**src/rtl/diff_pkg.sv**
```systemverilog
// Shared definitions for the differential decoder: FSM state encoding and
// default widths for the running-sum word and the legal increment.
package diff_pkg;

  localparam int DEF_DATA_W = 8;
  localparam int DEF_INC_W  = 4;

  // EMPTY: no reference sample held; PRIMED: prev register holds a reference.
  typedef enum logic {
    EMPTY  = 1'b0,
    PRIMED = 1'b1
  } state_e;

endpackage

```
**src/rtl/diff_decoder_if.sv**
```systemverilog
// Stream bus of the differential decoder: running-sum input channel and
// recovered-increment output channel, both valid/ready.
// The slave modport is the decoder's view; master is the surrounding logic.
interface diff_decoder_if import diff_pkg::*; #(
  parameter int DATA_W = DEF_DATA_W
) ();

  logic              in_valid;
  logic              in_ready;
  logic [DATA_W-1:0] in_sum;
  logic              in_first;

  logic              out_valid;
  logic              out_ready;
  logic [DATA_W-1:0] out_delta;
  logic              out_ovf;
  logic [DATA_W-1:0] out_count;

  modport slave (
    input  in_valid, in_sum, in_first, out_ready,
    output in_ready, out_valid, out_delta, out_ovf, out_count
  );

  modport master (
    output in_valid, in_sum, in_first, out_ready,
    input  in_ready, out_valid, out_delta, out_ovf, out_count
  );

endinterface

```
**src/rtl/diff_out_reg.sv**
```systemverilog
// One-deep valid/ready output register holding the recovered delta and its
// overflow flag, plus a wrapping count of delivered results.
module diff_out_reg import diff_pkg::*; #(
  parameter int DATA_W = DEF_DATA_W
) (
  input  logic              clk,
  input  logic              rst_n,
  input  logic              load_i,
  input  logic [DATA_W-1:0] delta_i,
  input  logic              ovf_i,
  input  logic              ready_i,
  output logic              valid_o,
  output logic [DATA_W-1:0] delta_o,
  output logic              ovf_o,
  output logic [DATA_W-1:0] count_o
);

  logic              valid_q, valid_d;
  logic [DATA_W-1:0] delta_q, delta_d;
  logic              ovf_q,   ovf_d;
  logic [DATA_W-1:0] count_q, count_d;

  // Next-state: a delivered result clears valid, a new load (which may land in
  // the same cycle) sets it again so back-to-back traffic has no bubble.
  always_comb begin
    // NOTE: every variable gets a default first so no path leaves it unassigned
    // (which would infer a latch); blocking '=' is right in combinational code.
    valid_d = valid_q;
    delta_d = delta_q;
    ovf_d   = ovf_q;
    count_d = count_q;
    if (valid_q && ready_i) begin
      valid_d = 1'b0;
      count_d = count_q + DATA_W'(1);
    end
    if (load_i) begin
      valid_d = 1'b1;
      delta_d = delta_i;
      ovf_d   = ovf_i;
    end
  end

  // Output register state.
  always_ff @(posedge clk or negedge rst_n) begin
    // NOTE: the data register is reset too, so out_delta reads 0 after reset
    // instead of stale content; sequential state uses non-blocking '<='.
    if (!rst_n) begin
      valid_q <= 1'b0;
      delta_q <= '0;
      ovf_q   <= 1'b0;
      count_q <= '0;
    end else begin
      valid_q <= valid_d;
      delta_q <= delta_d;
      ovf_q   <= ovf_d;
      count_q <= count_d;
    end
  end

  assign valid_o = valid_q;
  assign delta_o = delta_q;
  assign ovf_o   = ovf_q;
  assign count_o = count_q;

endmodule

```
**src/rtl/diff_decoder.sv**
```systemverilog
// Differential decoder: recovers per-sample increments from a running-sum
// stream by subtracting the previous sample (or 0 at a frame start).
// Optional feature: define DIFF_DECODER_SAT_EN to clamp out-of-range deltas
// to the largest legal increment; otherwise the raw wrapped difference is kept.
module diff_decoder import diff_pkg::*; #(
  parameter int DATA_W = DEF_DATA_W,
  parameter int INC_W  = DEF_INC_W
) (
  input logic           clk,
  input logic           rst_n,
  diff_decoder_if.slave bus
);

  localparam logic [DATA_W-1:0] MAX_INC = DATA_W'((1 << INC_W) - 1);

  state_e            state_q, state_d;
  logic [DATA_W-1:0] prev_q,  prev_d;
  logic              in_fire;
  logic [DATA_W-1:0] base;
  logic [DATA_W-1:0] raw_delta;
  logic              ovf;
  logic [DATA_W-1:0] delta_res;

  // Accept whenever the output register is free or being drained this cycle.
  assign bus.in_ready = !bus.out_valid || bus.out_ready;
  assign in_fire      = bus.in_valid && bus.in_ready;

  // Subtractor and FSM: frame starts and the EMPTY state decode against 0.
  always_comb begin
    state_d   = state_q;
    prev_d    = prev_q;
    base      = (state_q == EMPTY || bus.in_first) ? '0 : prev_q;
    raw_delta = bus.in_sum - base;
    ovf       = raw_delta > MAX_INC;
`ifdef DIFF_DECODER_SAT_EN
    delta_res = ovf ? MAX_INC : raw_delta;
`else
    delta_res = raw_delta;
`endif
    if (in_fire) begin
      state_d = PRIMED;
      prev_d  = bus.in_sum;
    end
  end

  // Reference state register.
  always_ff @(posedge clk or negedge rst_n) begin
    if (!rst_n) begin
      state_q <= EMPTY;
      prev_q  <= '0;
    end else begin
      state_q <= state_d;
      prev_q  <= prev_d;
    end
  end

  diff_out_reg #(.DATA_W(DATA_W)) u_out_reg (
    .clk     (clk),
    .rst_n   (rst_n),
    .load_i  (in_fire),
    .delta_i (delta_res),
    .ovf_i   (ovf),
    .ready_i (bus.out_ready),
    .valid_o (bus.out_valid),
    .delta_o (bus.out_delta),
    .ovf_o   (bus.out_ovf),
    .count_o (bus.out_count)
  );

endmodule
```
**src/flat_wrapper.sv**
```systemverilog
// flat-port wrapper written by rule: the top's interface ports become plain ports
module diff_decoder_flat import diff_pkg::*;
#(
  parameter int DATA_W = DEF_DATA_W,
  parameter int INC_W  = DEF_INC_W
)
  (clk, rst_n, bus_in_valid, bus_in_sum, bus_in_first, bus_out_ready, bus_in_ready, bus_out_valid, bus_out_delta, bus_out_ovf, bus_out_count);
  diff_decoder_if #(.DATA_W(DATA_W)) bus_i ();
  input logic clk;
  input logic rst_n;
  input wire logic [$bits(bus_i.in_valid)-1:0] bus_in_valid;
  input wire logic [$bits(bus_i.in_sum)-1:0] bus_in_sum;
  input wire logic [$bits(bus_i.in_first)-1:0] bus_in_first;
  input wire logic [$bits(bus_i.out_ready)-1:0] bus_out_ready;
  output wire logic [$bits(bus_i.in_ready)-1:0] bus_in_ready;
  output wire logic [$bits(bus_i.out_valid)-1:0] bus_out_valid;
  output wire logic [$bits(bus_i.out_delta)-1:0] bus_out_delta;
  output wire logic [$bits(bus_i.out_ovf)-1:0] bus_out_ovf;
  output wire logic [$bits(bus_i.out_count)-1:0] bus_out_count;
  assign bus_i.in_valid = bus_in_valid;
  assign bus_i.in_sum = bus_in_sum;
  assign bus_i.in_first = bus_in_first;
  assign bus_i.out_ready = bus_out_ready;
  assign bus_in_ready = bus_i.in_ready;
  assign bus_out_valid = bus_i.out_valid;
  assign bus_out_delta = bus_i.out_delta;
  assign bus_out_ovf = bus_i.out_ovf;
  assign bus_out_count = bus_i.out_count;
  diff_decoder #(.DATA_W(DATA_W), .INC_W(INC_W)) u_core (.clk(clk), .rst_n(rst_n), .bus(bus_i));
endmodule
```
**config.mk**
```make
export PLATFORM = asap7
export DESIGN_NAME = diff_decoder_flat
export DESIGN_NICKNAME = d
export VERILOG_FILES = /design/src/rtl/diff_pkg.sv /design/src/rtl/diff_decoder_if.sv /design/src/rtl/diff_out_reg.sv /design/src/rtl/diff_decoder.sv /design/src/flat_wrapper.sv
export SDC_FILE = /design/constraint.sdc
export NUM_CORES = 1
export LEC_CHECK = 0
export CORE_ASPECT_RATIO = 1.25
export CORE_MARGIN = 1
export CORE_UTILIZATION = 54
export CORNER = BC
export DETAILED_ROUTE_END_ITERATION = 12
export DONT_BUFFER_PORTS = 1
export GPL_TIMING_DRIVEN = 0
export PLACE_DENSITY_LB_ADDON = 0.08
export SLEW_MARGIN = 10
export SYNTH_ARGS = -nofsm -noshare
export SYNTH_HDL_FRONTEND = slang
export SYNTH_HIERARCHICAL = 1
export SYNTH_MINIMUM_KEEP_SIZE = 0
export SYNTH_SLANG_ARGS = --single-unit
```
**constraint.sdc**
```tcl
# times in ps, capacitances in fF
create_clock -name clk -period 510 [get_ports clk]
set_input_delay 102 -clock clk [delete_from_list [all_inputs] [get_ports clk]]
set_output_delay 102 -clock clk [all_outputs]
set_load 2 [all_outputs]
```
==> results of run 1 <==
## how the worst max path moves through the flow
stage	start	to
global placement	bus_in_first	u_core/u_out_reg/ovf_o
global route	u_core/state_q	u_core/u_out_reg/ovf_o
CTS	u_core/state_q	u_core/u_out_reg/ovf_o
detailed placement	bus_in_first	u_core/u_out_reg/ovf_o
finish	u_core/state_q	u_core/u_out_reg/ovf_o
floorplan	bus_in_first	u_core/u_out_reg/ovf_o
## stage by stage
stage	cell area, sq um	setup slack, ps	total power [mW]	utilization (%)
floorplan	28.31	177.2	0.2269	-
CTS	30.31	203.9	0.2714	61.27
global placement	30.01	165.4	0.2348	60.65
global route	30.31	196.6	0.2796	61.27
finish	30.31	203.2	0.2694	61.27
detailed placement	30.01	163.7	0.2370	60.65
## state kept, by name, indices dropped and copies added (netlist names)
name and cells:
u_core/prev_q 8, u_core/u_out_reg/count_o 8, u_core/u_out_reg/delta_o 8, u_core/state_q 1, u_core/u_out_reg/ovf_o 1, u_core/u_out_reg/valid_o 1
## synth_stat cells
library cell   n
OR4x2          1
OR2x2          5
AO211x2        1
AND3x2         1
NOR2x1         6
OA222x2        1
AND5x1         4
OA221x2        1
AND4x1         5
BUFx6f         2
INVx1         34
AND2x2        16
OA21x2         8
XNOR2x1        3
TIEHIx1        2
AO221x1        2
FAx1           1
OAI21x1        3
NOR3x1         3
XNOR2x2       12
AO21x1        25
AOI221x1       1
OR5x1          1
OR4x1          6
XOR2x2         4
OR3x1         15
AND3x1         3
AO22x1         1
BUFx2          7
DFFASRHQNx1   27
NAND2x1        4
## layout make-up
class                   instances  area [sq um]
tie cells                      27         1.181
clock buffers                   3        0.2187
fillers                       290         19.16
multi-input cells             133         14.61
inverters                      34         1.487
flip-flops and latches         27         10.24
clock inverters                 1       0.08748
plain buffers                   9        0.8019
well taps                      58         1.691
## cells by family (layout without fill, tap and decap cells)
logic type,after synthesis,after routing,synth area share [%]
other,2,27,0.3214
AND/OR/NAND/NOR,70,70,24.58
flip-flops,27,27,37.60
AO/OA/AOI/OAI,43,43,16.98
buffers and inverters,43,47,8.409
XOR/XNOR,19,19,11.36
adder cells (fa/ha/maj),1,1,0.7499
## routing by layer
layer | vias to the layer above | GRT usage [%] | share of wire (%)
M7 | - | 0 | 0
M6 | 0 | 0 | 0
M5 | 0 | 2.275 | 3.8
M4 | 19 | 2.096 | 8.4
M3 | 104 | 15.94 | 51
M2 | 1011 | 16.03 | 36
M1 | 712 | - | -
## report_power, final
part	leakage, nW	switching (mW)	internal [mW]
Clock	0.196	0.0258	0.00953
Combinational	12.1	0.0587	0.0587
Sequential	3.17	0.0156	0.101
Total	15.4	0.100	0.169
==> impl_metrics.env, run 1 <==
export IMPL_outcome="complete, no violations"
export IMPL_cp_max_fo=10
export IMPL_drcViolationCount=0
export IMPL_syn_inst=205
export IMPL_crit_arrival_ps=347
export IMPL_die_area_sq_um=82.98
export IMPL_drt_pre_antenna_iters=3
export IMPL_timing_final_crit_share_pct=60.15
export IMPL_synth_seq_area_share_pct=37.60
export IMPL_drive_gt1_share_pct=26.92
export IMPL_critPathLaunchType="flop"
export IMPL_power_density_nw_per_um2=8889
export IMPL_r2r_cells=11
export IMPL_syn_to_final_growth_pct=11.35
export IMPL_cp_end_kind="flop"
export IMPL_ys_top_cells_by_area="DFFASRHQNx1 (38%), AO21x1 (8.0%), XNOR2x2 (7.1%), INVx1 (5.5%), AND2x2 (5.1%)"
export IMPL_synth_seq_cells=27
export IMPL_finalHoldViolCount=0
export IMPL_viasPerCell=6.322
export IMPL_cts_made_buffers=3
export IMPL_fin_cells=292
export IMPL_die_h_um=9.938
export IMPL_fp_row_count=29
export IMPL_path_depth=11
export IMPL_finalSetupViolations=0
export IMPL_postCtsSetupBuffers=0
export IMPL_total_leakage_power_nw=15.45
export IMPL_final_common_cell="INVx1"
export IMPL_final_cell_mix="INVx1 (34), DFFASRHQNx1 (27), TIEHIx1 (27), AO21x1 (25), AND2x2 (16)"
export IMPL_cts_sinks=27
export IMPL_m4_length_um=40
export IMPL_grt_use_total_pct=7.481
export IMPL_n_antenna_cell=0
export IMPL_slowest_stage="DFFASRHQNx1"
export IMPL_tightest_slew_ps=44.13
export IMPL_vdd_drop_max_mv=1.610
export IMPL_path_cells="BUFx6f > OR4x2 > FAx1 > INVx1 > AO21x1 > OA221x2 > AO221x1 > XNOR2x2 > OR4x1 > AND2x2 > AO21x1"
export IMPL_hold_class="input pin to async pin"
export IMPL_wl_um=474
export IMPL_routedWlPerCell_um=1.623
export IMPL_coreArea_sq_um=49.47
export IMPL_drt_iter0_markers=48
export IMPL_crit_required_ps=550
export IMPL_finClkSkew_ps=4.332
export IMPL_synth_top_area_share_pct=37.60
export IMPL_r2r_end="u_core/u_out_reg/ovf_o"
export IMPL_cts_tree="done"
export IMPL_die_w_um=8.350
export IMPL_synth_top_cell_by_area="DFFASRHQNx1"
export IMPL_worstPathBufferInverterCount=2
export IMPL_synth_warnings=34
export IMPL_rsz0062_at_grt="false"
export IMPL_cts_repair_resized=0
export IMPL_fmax_ghz=3.260
export IMPL_synth_area_sq_um=27.22
export IMPL_port_buffers=0
export IMPL_start_util_pct=55.03
export IMPL_route_m3_wl_um=243
export IMPL_hold_slack_ps=39.26
export IMPL_dp_hpwl_um=374.7
export IMPL_slew_violations=0
export IMPL_gp_congestion=0.5155
export IMPL_grt_pass1_vias=1789
export IMPL_final_antenna_net_count=0
export IMPL_grt_pass1_wl_um=799
export IMPL_dp_cells=288
export IMPL_insertion_delay_ps=39
export IMPL_grt_overflow=0
export IMPL_max_stage_delay_ps=60
export IMPL_synth_cell_types=31
export IMPL_grt_max_degree=28
export IMPL_critPathTopFamily="compound AO/OA/AOI/OAI gates"
export IMPL_slew_headroom_pct=86.21
export IMPL_setup_tns_final_ps=0
export IMPL_crit_type="flop to flop"
export IMPL_period_minus_slack_ps=306.8
export IMPL_cts_hold_buf=0
export IMPL_wl_m2_um=171
export IMPL_r2r_start="u_core/state_q"
export IMPL_ios=32
export IMPL_cpMostUsedCell="AO21x1"
export IMPL_r2r_slack_ps=203
export IMPL_vias=1846
export IMPL_fin_nets=249
export IMPL_htree_levels=1
export IMPL_avgSynthCellArea_sq_um=0.1328
export IMPL_clk_pin_slew_ps=36
export IMPL_cts_buffer_depth=2
export IMPL_root_buffer="BUFx2"
export IMPL_maxCapViolCount=0
Power figures use the tool's default switching activity.
==> run 2: changes to the inputs <==
clock period = 295 ps   (was 510 ps; I/O delays follow)
==> run 2 against run 1 <==
Via count increased by 0.38%. Die area unchanged. Worst hold slack got worse by 23 ps. Critical path depth unchanged. Critical endpoint unchanged.
==> impl_metrics.env, run 2 (synthesized netlist as in run 1, its figures left out) <==
export IMPL_total_leakage_power_nw=15.99
export IMPL_drive_gt1_share_pct=28.75
export IMPL_use_m3_pct=16.21
export IMPL_gp_congestion=0.5155
export IMPL_die_h_um=9.938
export IMPL_dp_hpwl_um=374.7
export IMPL_cts_repair_resized=0
export IMPL_grtUsagem2_pct=16.22
export IMPL_grt_pass1_vias=1793
export IMPL_critPathTopFamily="compound AO/OA/AOI/OAI gates"
export IMPL_grt_overflow=0
export IMPL_fin_nets=255
export IMPL_tightest_slew_ps=87.73
export IMPL_wl_um=484
export IMPL_final_common_cell="INVx1"
export IMPL_grt_pass1_wl_um=807
export IMPL_die_w_um=8.350
export IMPL_max_stage_delay_ps=51
export IMPL_finalHoldViolCount=0
export IMPL_crit_type="flop to flop"
export IMPL_slowest_stage="DFFASRHQNx1"
export IMPL_pre_cts_ws_ps=-8.648
export IMPL_cp_max_fo=8
export IMPL_drt_iter0_markers=62
export IMPL_cp_end_kind="flop"
export IMPL_port_buffers=0
export IMPL_cts_tree="done"
export IMPL_root_buffer="BUFx2"
export IMPL_path_cells="BUFx6f > OR4x2 > FAx1 > INVx1 > AO21x1 > OA221x2 > AO221x1 > XNOR2x2 > OR4x1 > AND2x2 > AO21x1"
export IMPL_coreArea_sq_um=49.47
export IMPL_cpMostUsedCell="AO21x1"
export IMPL_hold_slack_ps=16.69
export IMPL_finalSetupViolations=0
export IMPL_drcViolationCount=0
export IMPL_final_antenna_net_count=0
export IMPL_routedWlPerCell_um=1.624
export IMPL_period_minus_slack_ps=289.8
export IMPL_crit_arrival_ps=330
export IMPL_finClkSkew_ps=3.976
export IMPL_fmax_ghz=3.450
export IMPL_worstPathBufferInverterCount=2
export IMPL_r2r_slack_ps=5
export IMPL_fin_cells=298
export IMPL_htree_levels=1
export IMPL_n_antenna_cell=0
export IMPL_worst_slack_ps=5.174
export IMPL_cts_made_buffers=3
export IMPL_timing_final_crit_share_pct=98.25
export IMPL_hold_class="input pin to flop"
export IMPL_cts_sinks=27
export IMPL_viasPerCell=6.218
export IMPL_die_area_sq_um=82.98
export IMPL_clk_pin_slew_ps=36
export IMPL_dp_cells=288
export IMPL_drt_pre_antenna_iters=4
export IMPL_gr_max_usage_layer="M2"
export IMPL_final_cell_mix="INVx1 (34), DFFASRHQNx1 (27), TIEHIx1 (27), AO21x1 (25), AND2x2 (16)"
export IMPL_critPathLaunchType="flop"
export IMPL_vdd_drop_max_mv=2.783
export IMPL_syn_to_final_growth_pct=13.23
export IMPL_cts_buffer_depth=2
export IMPL_maxCapViolCount=0
export IMPL_slew_headroom_pct=72.58
export IMPL_outcome="complete, no violations"
export IMPL_vias=1853
export IMPL_finalPower_mw=0.4696
export IMPL_use_m4_pct=2.045
export IMPL_grt_max_degree=28
export IMPL_power_density_nw_per_um2=15230
export IMPL_crit_required_ps=335
export IMPL_grt_use_total_pct=7.570
export IMPL_insertion_delay_ps=39
export IMPL_fp_row_count=29
export IMPL_ios=32
export IMPL_rsz0062_at_grt="true"
export IMPL_start_util_pct=55.03
export IMPL_slew_violations=0
==> run 2: worst register-to-register path, stage delays in order, from the launching register on <==
cell and delay (ps):
DFFASRHQNx1 51, BUFx6f 19, OR4x2 36, FAx1 25
INVx1 16, AO21x1 19, OA221x2 29, AO221x1 22
XNOR2x2 20, OR4x1 25, AND2x2 14, AO21x1 15
==> run 2: cell type report <==
class | count | area [sq um]
Tap cell | 58 | 1.691
Timing Repair Buffer | 6 | 0.5103
Sequential cell | 27 | 10.24
Fill cell | 293 | 18.65
Multi-Input combinational cell | 133 | 14.61
Tie cell | 27 | 1.181
Buffer | 9 | 0.8019
Clock inverter | 1 | 0.08748
Clock buffer | 3 | 0.2187
Inverter | 34 | 1.487
==> run 2: worst paths after layout <==
| path | from | endpoint | depth (start not counted) |
|---|---|---|---|
| setup / recovery | u_core/state_q | u_core/u_out_reg/ovf_o | 11 |
| min in group asynchronous | rst_n | u_core/prev_q[0] | 1 |
| setup reg to reg | u_core/state_q | u_core/u_out_reg/ovf_o | 11 |
| max in group asynchronous | rst_n | u_core/prev_q[1] | 1 |
| hold / removal | bus_in_sum[7] | u_core/prev_q[7] | 1 |
| hold reg to reg | u_core/u_out_reg/count_o[7] | u_core/u_out_reg/count_o[7] | 1 |
==> run 2: where the power goes <==
part,internal [mW],switching (mW)
Sequential,0.175,0.0270
Clock,0.0165,0.0446
Combinational,0.102,0.104
Total,0.293,0.176
==> run 2: timing repair <==
item                                    in CTS  in global routing
endpoints found under the hold margin       27                  0
hold buffers                                 1                  0
endpoints found under the setup margin       1                  1
cloned                                       0                  0
pin swaps                                    0                  1
setup buffers                                1                  4
==> run 2: metal layers <==
| layer | vias to the layer above | wire, um |
|---|---|---|
| M5 | 0 | 18 |
| M2 | 1020 | 171 |
| M7 | - | 0 |
| M6 | 0 | 0 |
| M1 | 724 | - |
| M3 | 92 | 252 |
| M4 | 17 | 41 |
==> run 2: through the flow <==
step	setup TNS (ps)	utilization [%]	cell area, sq um
2_1_floorplan	0	-	28.31
3_3_place_gp	-6.580	60.65	30.01
3_5_place_dp	-8.648	60.65	30.01
4_1_cts	0	61.60	30.47
5_1_grt	-1.471	62.30	30.82
6_report	0	62.30	30.82
==> run 3: changes to the inputs <==
SKIP_CTS_REPAIR_TIMING = 1   (was unset)
SYNTH_HIERARCHICAL = unset   (was 1)
SYNTH_MINIMUM_KEEP_SIZE = unset   (was 0)
==> run 3 against run 2 <==
Power is 6.4% lower. Worst hold slack better by 0.24 ps. Clock power is 4.1% lower. Flip-flop and latch count stayed put. Largest cell class unchanged. Critical path type unchanged. Sequential share of layout area is 4.7 points higher. Clock skew is 0.25 ps lower. Final area is 12% lower.
==> impl_metrics.env, run 3 <==
export IMPL_outcome="complete, no violations"
export IMPL_setup_tns_final_ps=0
export IMPL_maxCapViolCount=0
export IMPL_synth_top_area_share_pct=42.78
export IMPL_root_buffer="BUFx2"
export IMPL_final_antenna_net_count=0
export IMPL_insertion_delay_ps=38
export IMPL_ys_top_cells_by_area="DFFASRHQNx1 (43%), XNOR2x2 (8.0%), AO21x1 (5.5%), INVx1 (4.6%), AND2x2 (4.0%)"
export IMPL_hold_class="input pin to flop"
export IMPL_synth_warnings=1
export IMPL_slew_violations=0
export IMPL_fp_row_count=27
export IMPL_grt_pass1_vias=1506
export IMPL_cp_end_kind="flop"
export IMPL_wl_um=395
export IMPL_multi_input_area_sq_um=11.81
export IMPL_dp_hpwl_um=312.8
export IMPL_drive_gt1_share_pct=33.67
export IMPL_rsz0062_at_grt="false"
export IMPL_critPathLaunchType="flop"
export IMPL_vdd_drop_max_mv=5.171
export IMPL_clk_pin_slew_ps=33
export IMPL_drt_pre_antenna_iters=2
export IMPL_vias=1478
export IMPL_timing_final_crit_share_pct=95.59
export IMPL_grt_max_degree=28
export IMPL_synth_async_reset_ratio_pct=100.0
export IMPL_gp_congestion=0.5420
export IMPL_total_leakage_power_nw=14.06
export IMPL_synth_seq_area_share_pct=42.78
export IMPL_postLayoutCellArea_sq_um=27.00
export IMPL_cp_max_fo=10
export IMPL_crit_required_ps=320
export IMPL_cts_sinks=27
export IMPL_cts_buffer_depth=2
export IMPL_finalHoldViolCount=0
export IMPL_finalSetupViolations=0
export IMPL_fmax_ghz=3.546
export IMPL_power_density_nw_per_um2=16280
export IMPL_tightest_slew_ps=84.38
export IMPL_n_antenna_cell=0
export IMPL_dpl_instance_area_sq_um=26.64
export IMPL_final_util_pct=62.93
export IMPL_start_util_pct=55.76
export IMPL_hold_slack_ps=16.94
export IMPL_crit_type="flop to flop"
export IMPL_syn_to_final_growth_pct=12.86
export IMPL_die_h_um=9.441
export IMPL_grt_overflow=0
export IMPL_grt_use_total_pct=7.041
export IMPL_synth_area_sq_um=23.93
export IMPL_cts_made_buffers=3
export IMPL_fillers=237
export IMPL_routedWlPerCell_um=1.580
export IMPL_syn_inst=165
export IMPL_period_minus_slack_ps=282.0
export IMPL_yosysMostFrequentCell="DFFASRHQNx1"
export IMPL_die_w_um=7.953
export IMPL_coreArea_sq_um=42.91
export IMPL_ff_latch_area_sq_um=10.24
export IMPL_avgSynthCellArea_sq_um=0.1450
export IMPL_viasPerCell=5.912
export IMPL_crit_arrival_ps=307
export IMPL_synthFlopType="DFFASRHQNx1"
export IMPL_drcViolationCount=0
export IMPL_cts_tree="done"
export IMPL_die_area_sq_um=75.08
export IMPL_grt_pass1_wl_um=664
export IMPL_fin_nets=211
export IMPL_finalPower_mw=0.4397
export IMPL_finClkSkew_ps=3.723
export IMPL_synth_seq_cells=27
export IMPL_synth_cell_types=33
export IMPL_synth_common_cells="DFFASRHQNx1 (27), INVx1 (25), AO21x1 (15)"
export IMPL_synth_top_cell_by_area="DFFASRHQNx1"
export IMPL_drt_iter0_markers=32
export IMPL_port_buffers=0
export IMPL_htree_levels=1
export IMPL_final_cell_mix="DFFASRHQNx1 (27), TIEHIx1 (27), INVx1 (25), AO21x1 (15), XNOR2x2 (12)"
export IMPL_slew_headroom_pct=73.63
export IMPL_ios=32
run 3: path summary, 6_finish.rpt:
kind                            depth (start not counted)                   startpoint                     endpoint  slack, ps
max in group asynchronous                               1                        rst_n             u_core.prev_q[5]        246
min in group asynchronous                               1                        rst_n  u_core.u_out_reg.delta_o[2]         30
worst min register to register                          1  u_core.u_out_reg.delta_o[0]  u_core.u_out_reg.delta_o[0]         41
worst max register to register                         10               u_core.state_q       u_core.u_out_reg.ovf_o         13
worst min-delay path                                    1                 bus_in_valid     u_core.u_out_reg.valid_o         17
worst max-delay path                                   10               u_core.state_q       u_core.u_out_reg.ovf_o         13
run 3: kinds of logic (layout without fill, tap and decap cells):
| logic type | count (synthesis) | after routing | share of synthesized area, % |
|---|---|---|---|
| buffers and inverters | 33 | 38 | 7.678 |
| XOR/XNOR | 18 | 18 | 12.13 |
| AO/OA/AOI/OAI | 38 | 38 | 17.31 |
| flip-flops | 27 | 27 | 42.78 |
| AND/OR/NAND/NOR | 47 | 47 | 19.07 |
| other | 1 | 27 | 0.1828 |
| adder cells (fa/ha/maj) | 1 | 1 | 0.8531 |
run 3: area by class of cell:
cell class	instances	area share [%]
clock buffer	4	1.080
multi-input combinational	104	43.74
sequential	27	37.91
buffer	8	2.754
inverter	25	4.050
timing repair buffer	1	0.2700
tap	54	5.832
tie	27	4.374
run 3: critical path, stage by stage (launching register included):
cell         delay, ps
DFFASRHQNx1         50
BUFx6f              20
OR4x2               33
FAx1                24
INVx1               16
OA21x2              21
OA221x2             28
AO221x1             23
XOR2x2              26
OR3x1               11
OA22x2              16
run 3: power by group:
group	leakage [nW]	switching (mW)	total [mW]	internal (mW)
combinational	10.7	0.0852	0.178	0.0930
sequential	3.21	0.0283	0.203	0.175
clock	0.174	0.0403	0.0586	0.0183
total	14.1	0.154	0.440	0.286
run 3: routing by layer:
layer / vias to the layer above / wire length [um] / track usage, %
M7: - / 0 / 0
M6: 0 / 0 / 0
M5: 0 / 24 / 2.666
M4: 22 / 41 / 2.768
M3: 88 / 205 / 15.35
M2: 798 / 123 / 13.39
M1: 570 / - / -
run 3: per-stage QoR:
step / worst slack (ps) / cells
5_1_grt: 4.363 / 250
2_1_floorplan: 16.94 / 191
6_report: 13.02 / 250
3_5_place_dp: 5.946 / 245
4_1_cts: 13.24 / 249
3_3_place_gp: 6.831 / 245
